**src/rtl/ysyx_22041207_ifu_buf.sv**
```systemverilog
// Instruction fetch unit: one outstanding imem request, DEPTH-entry instruction FIFO
// to decode, epoch-squashed redirects and misaligned-target fault entries.
module ysyx_22041207_ifu_buf #(
    parameter int              XLEN     = 64,
    parameter logic [XLEN-1:0] RESET_PC = XLEN'(64'h8000_0000),
    parameter int              DEPTH    = 4
) (
    input  logic            clk,
    input  logic            rst_n,
    input  logic            br_take,
    input  logic [XLEN-1:0] br_pc,
    input  logic [XLEN-1:0] br_imm,
    input  logic            jalr_take,
    input  logic [XLEN-1:0] jalr_r1,
    input  logic [XLEN-1:0] jalr_imm,
    input  logic            trap_take,
    input  logic [XLEN-1:0] trap_vec,
    output logic            imem_req_valid,
    input  logic            imem_req_ready,
    output logic [XLEN-1:0] imem_req_addr,
    input  logic            imem_rsp_valid,
    input  logic [31:0]     imem_rsp_data,
    output logic            out_valid,
    input  logic            out_ready,
    output logic [31:0]     out_inst,
    output logic [XLEN-1:0] out_pc,
    output logic            out_fault
);
    localparam int            AW      = $clog2(DEPTH);
    localparam logic [AW:0]   FULL    = (AW+1)'(DEPTH);
    localparam logic [AW:0]   CNT_ONE = (AW+1)'(1);
    localparam logic [AW-1:0] PTR_ONE = AW'(1);

    typedef enum logic [1:0] {S_REQ, S_WAIT, S_HALT} state_t;

    typedef struct packed {
        logic [XLEN-1:0] pc;
        logic [31:0]     inst;
        logic            fault;
    } entry_t;

    state_t          state;
    logic [XLEN-1:0] fetch_pc, req_pc, redir_pc, jalr_sum;
    logic            epoch, req_epoch;
    logic [AW:0]     count;
    logic [AW-1:0]   wr_ptr, rd_ptr;
    entry_t          fifo [DEPTH];
    entry_t          push_entry;
    logic            redir, space, aligned, req_fire, fault_push, rsp_push, push, pop;

    assign redir    = br_take | jalr_take | trap_take;
    assign jalr_sum = jalr_r1 + jalr_imm;

    always_comb begin
        redir_pc = trap_vec;
        if (br_take)
            redir_pc = br_pc + br_imm;
        else if (jalr_take)
            redir_pc = {jalr_sum[XLEN-1:1], 1'b0};
    end

    assign space          = count < FULL;
    assign aligned        = fetch_pc[1:0] == 2'b00;
    assign imem_req_valid = rst_n && state == S_REQ && aligned && space && !redir;
    assign imem_req_addr  = fetch_pc;
    assign req_fire       = imem_req_valid && imem_req_ready;

    // Misaligned target never reaches memory; it becomes a fault entry instead.
    assign fault_push = rst_n && state == S_REQ && !aligned && space && !redir;
    assign rsp_push   = rst_n && state == S_WAIT && imem_rsp_valid && req_epoch == epoch && !redir;
    assign push       = fault_push || rsp_push;

    always_comb begin
        push_entry.pc    = req_pc;
        push_entry.inst  = imem_rsp_data;
        push_entry.fault = 1'b0;
        if (fault_push) begin
            push_entry.pc    = fetch_pc;
            push_entry.inst  = 32'h0;
            push_entry.fault = 1'b1;
        end
    end

    assign out_valid = rst_n && count != '0;
    assign pop       = out_valid && out_ready;
    assign out_pc    = fifo[rd_ptr].pc;
    assign out_inst  = fifo[rd_ptr].inst;
    assign out_fault = fifo[rd_ptr].fault;

    always_ff @(posedge clk) begin
        if (!rst_n) begin
            state     <= S_REQ;
            fetch_pc  <= RESET_PC;
            req_pc    <= '0;
            epoch     <= 1'b0;
            req_epoch <= 1'b0;
            count     <= '0;
            wr_ptr    <= '0;
            rd_ptr    <= '0;
        end else if (redir) begin
            fetch_pc  <= redir_pc;
            epoch     <= ~epoch;
            // Pin to the pre-toggle epoch so back-to-back redirects cannot re-match it.
            req_epoch <= epoch;
            count     <= '0;
            wr_ptr    <= '0;
            rd_ptr    <= '0;
            state     <= (state == S_WAIT && !imem_rsp_valid) ? S_WAIT : S_REQ;
        end else begin
            case (state)
                S_REQ: begin
                    if (req_fire) begin
                        req_pc    <= fetch_pc;
                        req_epoch <= epoch;
                        fetch_pc  <= fetch_pc + XLEN'(4);
                        state     <= S_WAIT;
                    end else if (fault_push) begin
                        state <= S_HALT;
                    end
                end
                S_WAIT: if (imem_rsp_valid) state <= S_REQ;
                default: ;
            endcase
            if (push) wr_ptr <= wr_ptr + PTR_ONE;
            if (pop)  rd_ptr <= rd_ptr + PTR_ONE;
            if (push && !pop)
                count <= count + CNT_ONE;
            else if (!push && pop)
                count <= count - CNT_ONE;
        end
    end

    always_ff @(posedge clk) begin
        if (push) fifo[wr_ptr] <= push_entry;
    end

endmodule

```
**config.mk**
```make
export PLATFORM = ihp-sg13g2
export DESIGN_NAME = ysyx_22041207_ifu_buf
export DESIGN_NICKNAME = d
export VERILOG_FILES = /design/src/rtl/ysyx_22041207_ifu_buf.sv
export SDC_FILE = /design/constraint.sdc
export NUM_CORES = 1
export LEC_CHECK = 0
export ABC_AREA = 1
export BUFFER_PORTS_ARGS = -buffer_cell sg13g2_buf_2
export CORE_ASPECT_RATIO = 0.75
export CORE_MARGIN = 18
export CORE_UTILIZATION = 59
export CTS_BUF_LIST = sg13g2_buf_8 sg13g2_buf_16
export DETAILED_ROUTE_END_ITERATION = 16
export PLACE_DENSITY = 0.9
export SLEW_MARGIN = 20
export SYNTH_ARGS = -nofsm -noshare
export SYNTH_HDL_FRONTEND = slang
export SYNTH_SLANG_ARGS = --single-unit
```
**constraint.sdc**
```tcl
create_clock -name clk -period 5.5 [get_ports clk]
set_input_delay 1.65 -clock clk [delete_from_list [all_inputs] [get_ports clk]]
set_output_delay 1.65 -clock clk [all_outputs]
set_load 0.02 [all_outputs]
```
==> metrics.yaml, run 1 <==
routing:
  maxUsedRoutingLayer: "Metal5"
  metal4WireLength_um: 10300
  wl_metal2_um: 74500
  via_per_inst: 5.99
  vias: 33844
  wl_per_cell_um: 24.9
  wl_metal3_um: 56000
  drc_errors: 0
  drt-total-wl_um: 141000
  ant_nets: 0
  drtPass1Iterations: 6
  drtIter0Drc: 2363
sta:
  finalHoldViolCount: 0
  slew_violations: 0
  worst_pin_slew_ps: 444
  fin_crit_sh: 0.933
  fanout_violations: 1
  grt_setup_unrepaired: "true"
  post-route-min-period_ps: 5130
  relSlewSlack: 0.823
  fin_skew_ps: 9.92
  setup_viol: 0
  clock.fmax_mhz: 195
  timing.final.ws_setup_ps: 368
place:
  portBuffers: 522
  hpwl_um: 113000
  pre_cts_slack_ps: 55.2
  place_congestion: 0.556
synth:
  synth_most_common_cell: "a21oi_1"
  yosysTopAreaCell: "dfrbpq_1"
  syn_area_sq_mm: 0.0589
  netlist.area_leader.share: 0.440
  avgSynthCellArea_sq_um: 13.0
  synth_ff_type: "dfrbpq_1"
  synth_cells: 4520
  netlist_top_cells_count: "927 x a21oi_1, 713 x nand2_1, 708 x nor2_1"
  synth_cell_types: 34
  ys_seq_area_frac: 0.440
  synth_area_leaders: "dfrbpq_1 44%, a21oi_1 14%, nand2_1 8.8%"
  yosysWarnings: 1
  ys_seq_elements: 529
final_layout:
  num_antenna_cells: 0
  drive_above_1_share: 0.118
  fin_nets: 5998
  synthToLayoutAreaGrowth_pct: 21.5
  final_util: 0.723
power_and_ir_drop:
  peakVddDrop_v: 0.00567
  leakagePower_nw: 2150
  p_per_area_mw_per_mm2: 155
cts:
  htreeDepth: 4
  cts_buffers: 84
  tritoncts: "built"
  insertion_delay_ps: 320
  cts_root_buffer: "buf_16"
  path_clk_slew_ps: 30
  cts_buffer_depth: 3
  clock-sinks: 529
global_route:
  track_usage: 0.143
  antenna_found_initial: 0
  first_global_vias: 32544
  grt_max_degree: 17
  grt.overflow.total: 0
  grt_pass1_wl_um: 218000
run_status:
  violations: "max-fanout violations"
  status: "finished with violations"
floorplan:
  initial_core_util: 0.595
  rows: 72
  coreArea_sq_mm: 0.0992
  taps: 0
  ios: 523
  dieWidth_um: 401
  die_h_um: 310
  die_area_sq_mm: 0.124
critical_path:
  r2r_slack_ps: 520
  endpoint_kind: "flop"
  required_ps: 5700
  path_class: "primary input to flop"
  arrival_ps: 5330
  start_kind: "primary input"
  critPathMaxFanout: 4
  cp_slowest_cell: "xnor2_1"
  slowest_delay_ps: 130
  path_common_cell: "nand2_1"
run:
  drv_cap: 0
min_path:
  hold_path_class: "flop to flop"
-- critical path: cells and delay by family --
family                    cells  cell delay, ps
and+or+nand+nor              47            3380
xor gates and xnor gates      1             130
AOI/OAI and AO/OA             1              60
buffers and inverters         1              70
-- routing by layer --
| metal | track usage | vias up |
|---|---|---|
| Metal5 | 0 | - |
| Metal3 | 0.207 | 1410 |
| Metal1 | - | 16976 |
| Metal2 | 0.373 | 15436 |
| Metal4 | 0.00908 | 22 |
-- state kept, by name (all words and copies together), names as in the netlist, named ones only --
name           cells
epoch              1
state              2
rd_ptr             2
req_pc            64
req_epoch          1
wr_ptr             2
fifo             388
count              3
imem_req_addr     64
-- worst paths after layout --
path / to / cells past startpoint / from
setup reg to reg: imem_req_addr[59] / 35 / imem_req_addr[3]
hold reg to reg: req_pc[0] / 1 / req_pc[0]
hold / removal: req_pc[0] / 1 / req_pc[0]
setup / recovery: imem_req_addr[63] / 50 / br_pc[1]
-- final cells by class --
class                      count  area, sq um
multi-input combinational   3244        28100
fill                        4661        27500
inverter                     377         2050
tie                          529         3840
sequential                   529        25900
timing repair buffer         873         7290
clock inverter                 1         5.44
clock buffer                  98         4450
-- layout by cell type (no fill, tap or decap), types with 41 or more instances in the layout --
cell type    n
a22oi_1    106
dfrbpq_1   529
inv_1      377
nand3_1     99
buf_2      527
xnor2_1     63
o21ai_1    318
nor2b_1     48
a221oi_1    47
nand2_1    706
nor2_1     707
nand2b_1    41
buf_16      98
a21oi_1    927
buf_1      346
tiehi      529
-- report_power, final --
group | total [mW] | internal, mW | switching, mW
registers | 5.77 | 5.62 | 0.149
clock network | 3.80 | 2.58 | 1.21
logic | 1.53 | 0.574 | 0.956
total | 11.1 | 8.78 | 2.32
-- what timing repair did --
item,in CTS,in global routing
setup buffers,0,7
resized for setup,0,9
endpoints found under the setup margin,0,10
hold buffers,0,0
hold endpoints to repair,0,0
-- stage by stage --
step	cells	total power, mW	setup TNS [ps]	instance area [sq um]	hold WS [ps]
5_1_grt	5651	11.4	-12.0	71700	303
4_1_cts	5644	11.1	0	71600	288
3_5_place_dp	5545	7.31	0	67100	281
2_1_floorplan	5048	6.71	0	62800	265
3_3_place_gp	5545	7.26	0	67100	276
6_report	5651	11.1	0	71700	287
-- logic make-up after synthesis --
kind of cell | count (synthesis) | synth area share
DFF | 529 | 0.440
AOI/OAI and AO/OA | 1409 | 0.225
buffers and inverters | 746 | 0.0842
xor gates and xnor gates | 80 | 0.0197
and+or+nand+nor | 1750 | 0.230
other | 1 | 0.000123
muxes | 5 | 0.00154
Note: power is estimated with default switching activity, not from simulation.
==> run 2, diff against run 1 <==
- CORE_UTILIZATION: 59 -> 40
- PLACE_DENSITY: 0.9 -> 0.67
==> run 2 against run 1 <==
  * The flow still finishes with violations (max-fanout violations)
  * Worst setup slack got worse by 31 ps
  * Flip-flop and latch count unchanged
  * Clock-buffer cell count unchanged
  * Sequential share of layout area about the same
  * Register-to-register slack improved by 20 ps
  * Cell count about the same
  * Worst hold slack about the same
  * Sequential power about the same
  * First-iteration DRC count decreased by 36%
  * Cell area about the same
  * Utilization decreased by 23 points
  * Highest routed layer unchanged
==> metrics.yaml, run 2 (synthesis results as in run 1) <==
run_status:
  status: "finished with violations"
  violations: "max-fanout violations"
sta:
  setup_viol: 0
  post-route-min-period_ps: 5160
  finalHoldViolCount: 0
  fin_crit_sh: 0.939
  slew_violations: 0
  fanout_violations: 1
  fin_skew_ps: 19.4
  hold_ws_ps: 287
  worst_pin_slew_ps: 668
  timing.final.ws_setup_ps: 337
  relSlewSlack: 0.734
  grt_setup_unrepaired: "false"
  clock.fmax_mhz: 194
critical_path:
  path_class: "primary input to primary output"
  critPathMaxFanout: 8
  r2r_start: "imem_req_addr[3]"
  ff2ff_path_depth: 33
  start_kind: "primary input"
  endpoint_kind: "primary output"
  reg2reg_to: "imem_req_addr[59]"
  r2r_slack_ps: 540
  arrival_ps: 3510
  required_ps: 3850
final_layout:
  final_area_sq_mm: 0.0717
  largest_reg_flops: 388
  fillerInstances: 8782
  mostFrequentLayoutCell: "a21oi_1"
  drive_above_1_share: 0.118
  synthToLayoutAreaGrowth_pct: 21.6
  final_cell_mix: "926 x a21oi_1, 710 x nand2_1, 707 x nor2_1"
  num_antenna_cells: 0
  regMostFlops: "fifo"
  fin_nets: 6003
place:
  pre_cts_slack_ps: -17.3
  post_dp_cell_area_sq_mm: 0.0672
  portBuffers: 522
  hpwl_um: 118000
  place_congestion: 0.564
global_route:
  grt_pass1_wl_um: 217000
  grt_max_degree: 17
  antenna_found_initial: 0
  track_usage: 0.102
  first_global_vias: 31944
  grt.overflow.total: 0
routing:
  drt-total-wl_um: 143000
  drc_errors: 0
  drtIter0Drc: 1518
  ant_nets: 0
  wl_per_cell_um: 25.3
  vias: 31991
  via_per_inst: 5.66
  drtPass1Iterations: 5
power_and_ir_drop:
  total_power_mw: 11.1
  leakagePower_nw: 4940
  peakVddDrop_v: 0.00309
  p_int_mw: 8.78
  switching_share: 0.211
  p_comb_frac: 0.137
  p_per_area_mw_per_mm2: 155
  clkPwrFrac: 0.345
  power_frac_seq: 0.518
  p_switching_mw: 2.35
cts:
  cts_buffer_depth: 3
  path_clk_slew_ps: 30
  cts_buffers: 84
  insertion_delay_ps: 340
  tritoncts: "built"
  cts_root_buffer: "buf_16"
  ctsHoldBuffers: 0
  htreeDepth: 4
  clock-sinks: 529
floorplan:
  initial_core_util: 0.405
  taps: 0
  die_h_um: 368
  coreArea_sq_mm: 0.146
  dieWidth_um: 479
  die_area_sq_mm: 0.177
  ios: 523
  rows: 87
min_path:
  hold_start: "req_pc[1]"
  hold_path_class: "flop to flop"
  holdPathEnd: "req_pc[1]"
  hold_path_depth: 1
run:
  drv_cap: 0
## run 2: cell type report
cell class              count  area [sq um]  share of cell area
inverters                 377          2050              0.0286
flip-flops and latches    529         25900               0.361
clock buffers              98          4450              0.0620
tie cells                 529          3840              0.0535
repair buffers            878          7350               0.103
clock inverters             1          5.44           0.0000759
multi-input cells        3244         28100               0.392
## run 2: power by group through the flow
| stage | combinational [mW] | sequential, mW | clock (mW) |
|---|---|---|---|
| after floorplan | 0.950 | 5.76 | 0 |
| after global placement | 1.52 | 5.80 | 0 |
| after detailed placement | 1.54 | 5.81 | 0 |
| after CTS | 1.54 | 5.77 | 3.88 |
| after global routing | 1.71 | 5.79 | 4.02 |
| final | 1.53 | 5.77 | 3.84 |
## run 2: stage by stage
step,std cells,utilization,setup TNS (ps)
floorplan,5048,-,0
detailed placement,5556,0.462,-17.3
global placement,5556,0.462,0
global route,5656,0.493,0
CTS,5655,0.492,0
finish,5656,0.493,0
## run 2: critical path: stages
cell     delay [ps]
buf_2           100
nor2_1          260
inv_1           170
nor2_1          100
inv_1           140
nor2_1          180
inv_1           190
nor4_1          280
nor2b_1         270
buf_2           160
## run 2: how the worst max path moves through the flow
stage                              to  depth (start not counted)      from
floorplan           imem_req_addr[63]                         50  br_pc[1]
global placement    imem_req_addr[63]                         50  br_pc[1]
detailed placement  imem_req_addr[63]                         50  br_pc[1]
CTS                 imem_req_addr[63]                         50  br_pc[1]
global route        imem_req_addr[62]                         51  br_pc[1]
finish                 imem_req_valid                         10   br_take
## run 2: what timing repair did
action / CTS / global route
gates resized for setup: 0 / 6
endpoints found under the setup margin: 0 / 6
setup buffers: 0 / 1
hold endpoints to repair: 0 / 0
## run 2: metal layers
| metal | up-vias | track usage | part of all wire | wire (um) |
|---|---|---|---|---|
| Metal3 | 508 | 0.174 | 0.46 | 66300 |
| Metal4 | 8 | 0.00101 | 0.025 | 3640 |
| Metal1 | 16955 | - | - | - |
| Metal5 | - | 0.000363 | 0.0011 | 156 |
| Metal2 | 14520 | 0.237 | 0.51 | 72800 |
==> run 3, diff against run 2 <==
- CTS_BUF_LIST: sg13g2_buf_8 sg13g2_buf_16 -> sg13g2_buf_2
==> run 3 against run 2 <==
  * The run still ends with max-fanout violations unresolved
  * Utilization down 1.7 points
  * Fmax up 0.35%
  * Via count rose by 1.2%
  * Flip-flop and latch count unchanged
  * Total power shrank 20%
  * Largest power group unchanged
==> metrics.yaml, run 3 (synthesis results as in run 1) <==
run_status:
  status: "finished with violations"
  violations: "max-fanout violations"
global_route:
  grt.overflow.total: 0
  antenna_found_initial: 1
  grt_pass1_wl_um: 218000
  track_usage: 0.102
  first_global_vias: 32345
  grt_max_degree: 17
floorplan:
  rows: 87
  die_area_sq_mm: 0.177
  ios: 523
  coreArea_sq_mm: 0.146
  initial_core_util: 0.405
  die_h_um: 368
  taps: 0
  dieWidth_um: 479
routing:
  via_per_inst: 5.58
  drtPass1Iterations: 5
  wl_metal3_um: 66900
  drc_errors: 0
  drt-total-wl_um: 144000
  wl_metal2_um: 72800
  ant_nets: 0
  drtIter0Drc: 1491
  metal4WireLength_um: 3620
  wl_per_cell_um: 24.8
  vias: 32370
sta:
  fanout_violations: 1
  clock.fmax_mhz: 194
  fin_crit_sh: 0.935
  finalHoldViolCount: 0
  setup_viol: 0
  fin_skew_ps: 42.6
  grt_setup_unrepaired: "false"
  worst_pin_slew_ps: 667
  hold_ws_ps: 292
  relSlewSlack: 0.734
  slew_violations: 0
  post-route-min-period_ps: 5140
min_path:
  hold_path_class: "flop to flop"
  holdPathEnd: "req_pc[0]"
  hold_path_depth: 1
  hold_start: "req_pc[0]"
power_and_ir_drop:
  p_per_area_mw_per_mm2: 129
  total_power_mw: 8.95
  peakVddDrop_v: 0.00204
  leakagePower_nw: 4970
final_layout:
  num_antenna_cells: 0
  fin_nets: 6093
  largest_reg_flops: 388
  drive_above_1_share: 0.128
  fillerInstances: 9106
  multi_input_area_sq_mm: 0.0281
  final_util: 0.475
  mostFrequentLayoutCell: "a21oi_1"
  synthToLayoutAreaGrowth_pct: 17.4
  seqCellArea_sq_mm: 0.0259
  final_cell_mix: "927 x a21oi_1, 713 x nand2_1, 708 x nor2_1, 708 x buf_2"
  regMostFlops: "fifo"
critical_path:
  endpoint_kind: "primary output"
  r2r_slack_ps: 590
  cp_slowest_cell: "nor4_1"
  critPathMaxFanout: 8
  start_kind: "primary input"
  slowest_delay_ps: 280
  arrival_ps: 3490
  ff2ff_path_depth: 34
  required_ps: 3850
  path_class: "primary input to primary output"
  path_cells: "buf_2 > nor2_1 > inv_1 > nor2_1 > inv_1 > nor2_1 > inv_1 > nor4_1 > nor2b_1 > buf_2"
  r2r_start: "imem_req_addr[3]"
  reg2reg_to: "imem_req_addr[59]"
cts:
  cts_root_buffer: "buf_2"
  insertion_delay_ps: 640
  path_clk_slew_ps: 50
  tritoncts: "built"
  cts_buffers: 172
  htreeDepth: 5
  ctsHoldBuffers: 0
  clock-sinks: 529
  cts_buffer_depth: 4
place:
  place_congestion: 0.564
  portBuffers: 522
  hpwl_um: 118000
run:
  drv_cap: 0
[run 3: changes by cell type in the layout (fill, tap and decap cells not counted), sizes merged]
cell  before   now
buf      976  1057
inv      378   438
[run 3: cell type report]
cell class,count,share of cell area
tie cells,529,0.0555
clock inverters,61,0.00488
repair buffers,880,0.106
multi-input cells,3244,0.406
flip-flops and latches,529,0.375
inverters,377,0.0297
clock buffers,177,0.0232
[run 3: metal layers]
metal,global-route usage,vias up,share of wire
Metal5,0.000363,-,0.0011
Metal3,0.177,556,0.47
Metal4,0.000328,4,0.025
Metal2,0.236,14652,0.51
Metal1,-,17158,-
[run 3: critical path: cells and delay by family]
| kind | cells | cell delay (ps) |
|---|---|---|
| buffers and inverters | 5 | 740 |
| and+or+nand+nor | 5 | 1100 |
[run 3: worst max-delay path by stage]
stage,startpoint,to,cells past startpoint,slack (ps)
floorplan,br_pc[1],imem_req_addr[63],50,840
global placement,br_pc[1],imem_req_addr[63],50,30
detailed placement,br_pc[1],imem_req_addr[63],50,-20
CTS,br_take,imem_req_valid,10,400
global route,imem_req_addr[3],imem_req_addr[60],35,70
finish,br_take,imem_req_valid,10,360
[run 3: timing repair]
item,4_1_cts,5_1_grt
resized for setup,0,0
setup buffers,0,3
setup endpoints to repair,0,2
[run 3: per-stage QoR]
stage / instance area (sq um) / cells / worst slack, ps / setup TNS, ps
after floorplan: 62800 / 5048 / 841 / 0
after global placement: 67200 / 5556 / 26.0 / 0
after detailed placement: 67200 / 5556 / -17.3 / -17.3
after CTS: 69200 / 5794 / 396 / 0
after global routing: 69200 / 5797 / 72.7 / 0
final: 69200 / 5797 / 355 / 0
[run 3: power breakdown]
part | switching (mW) | internal [mW] | total, mW
combinational | 0.953 | 0.574 | 1.53
clock | 1.03 | 0.669 | 1.70
sequential | 0.146 | 5.57 | 5.72
total | 2.13 | 6.82 | 8.95
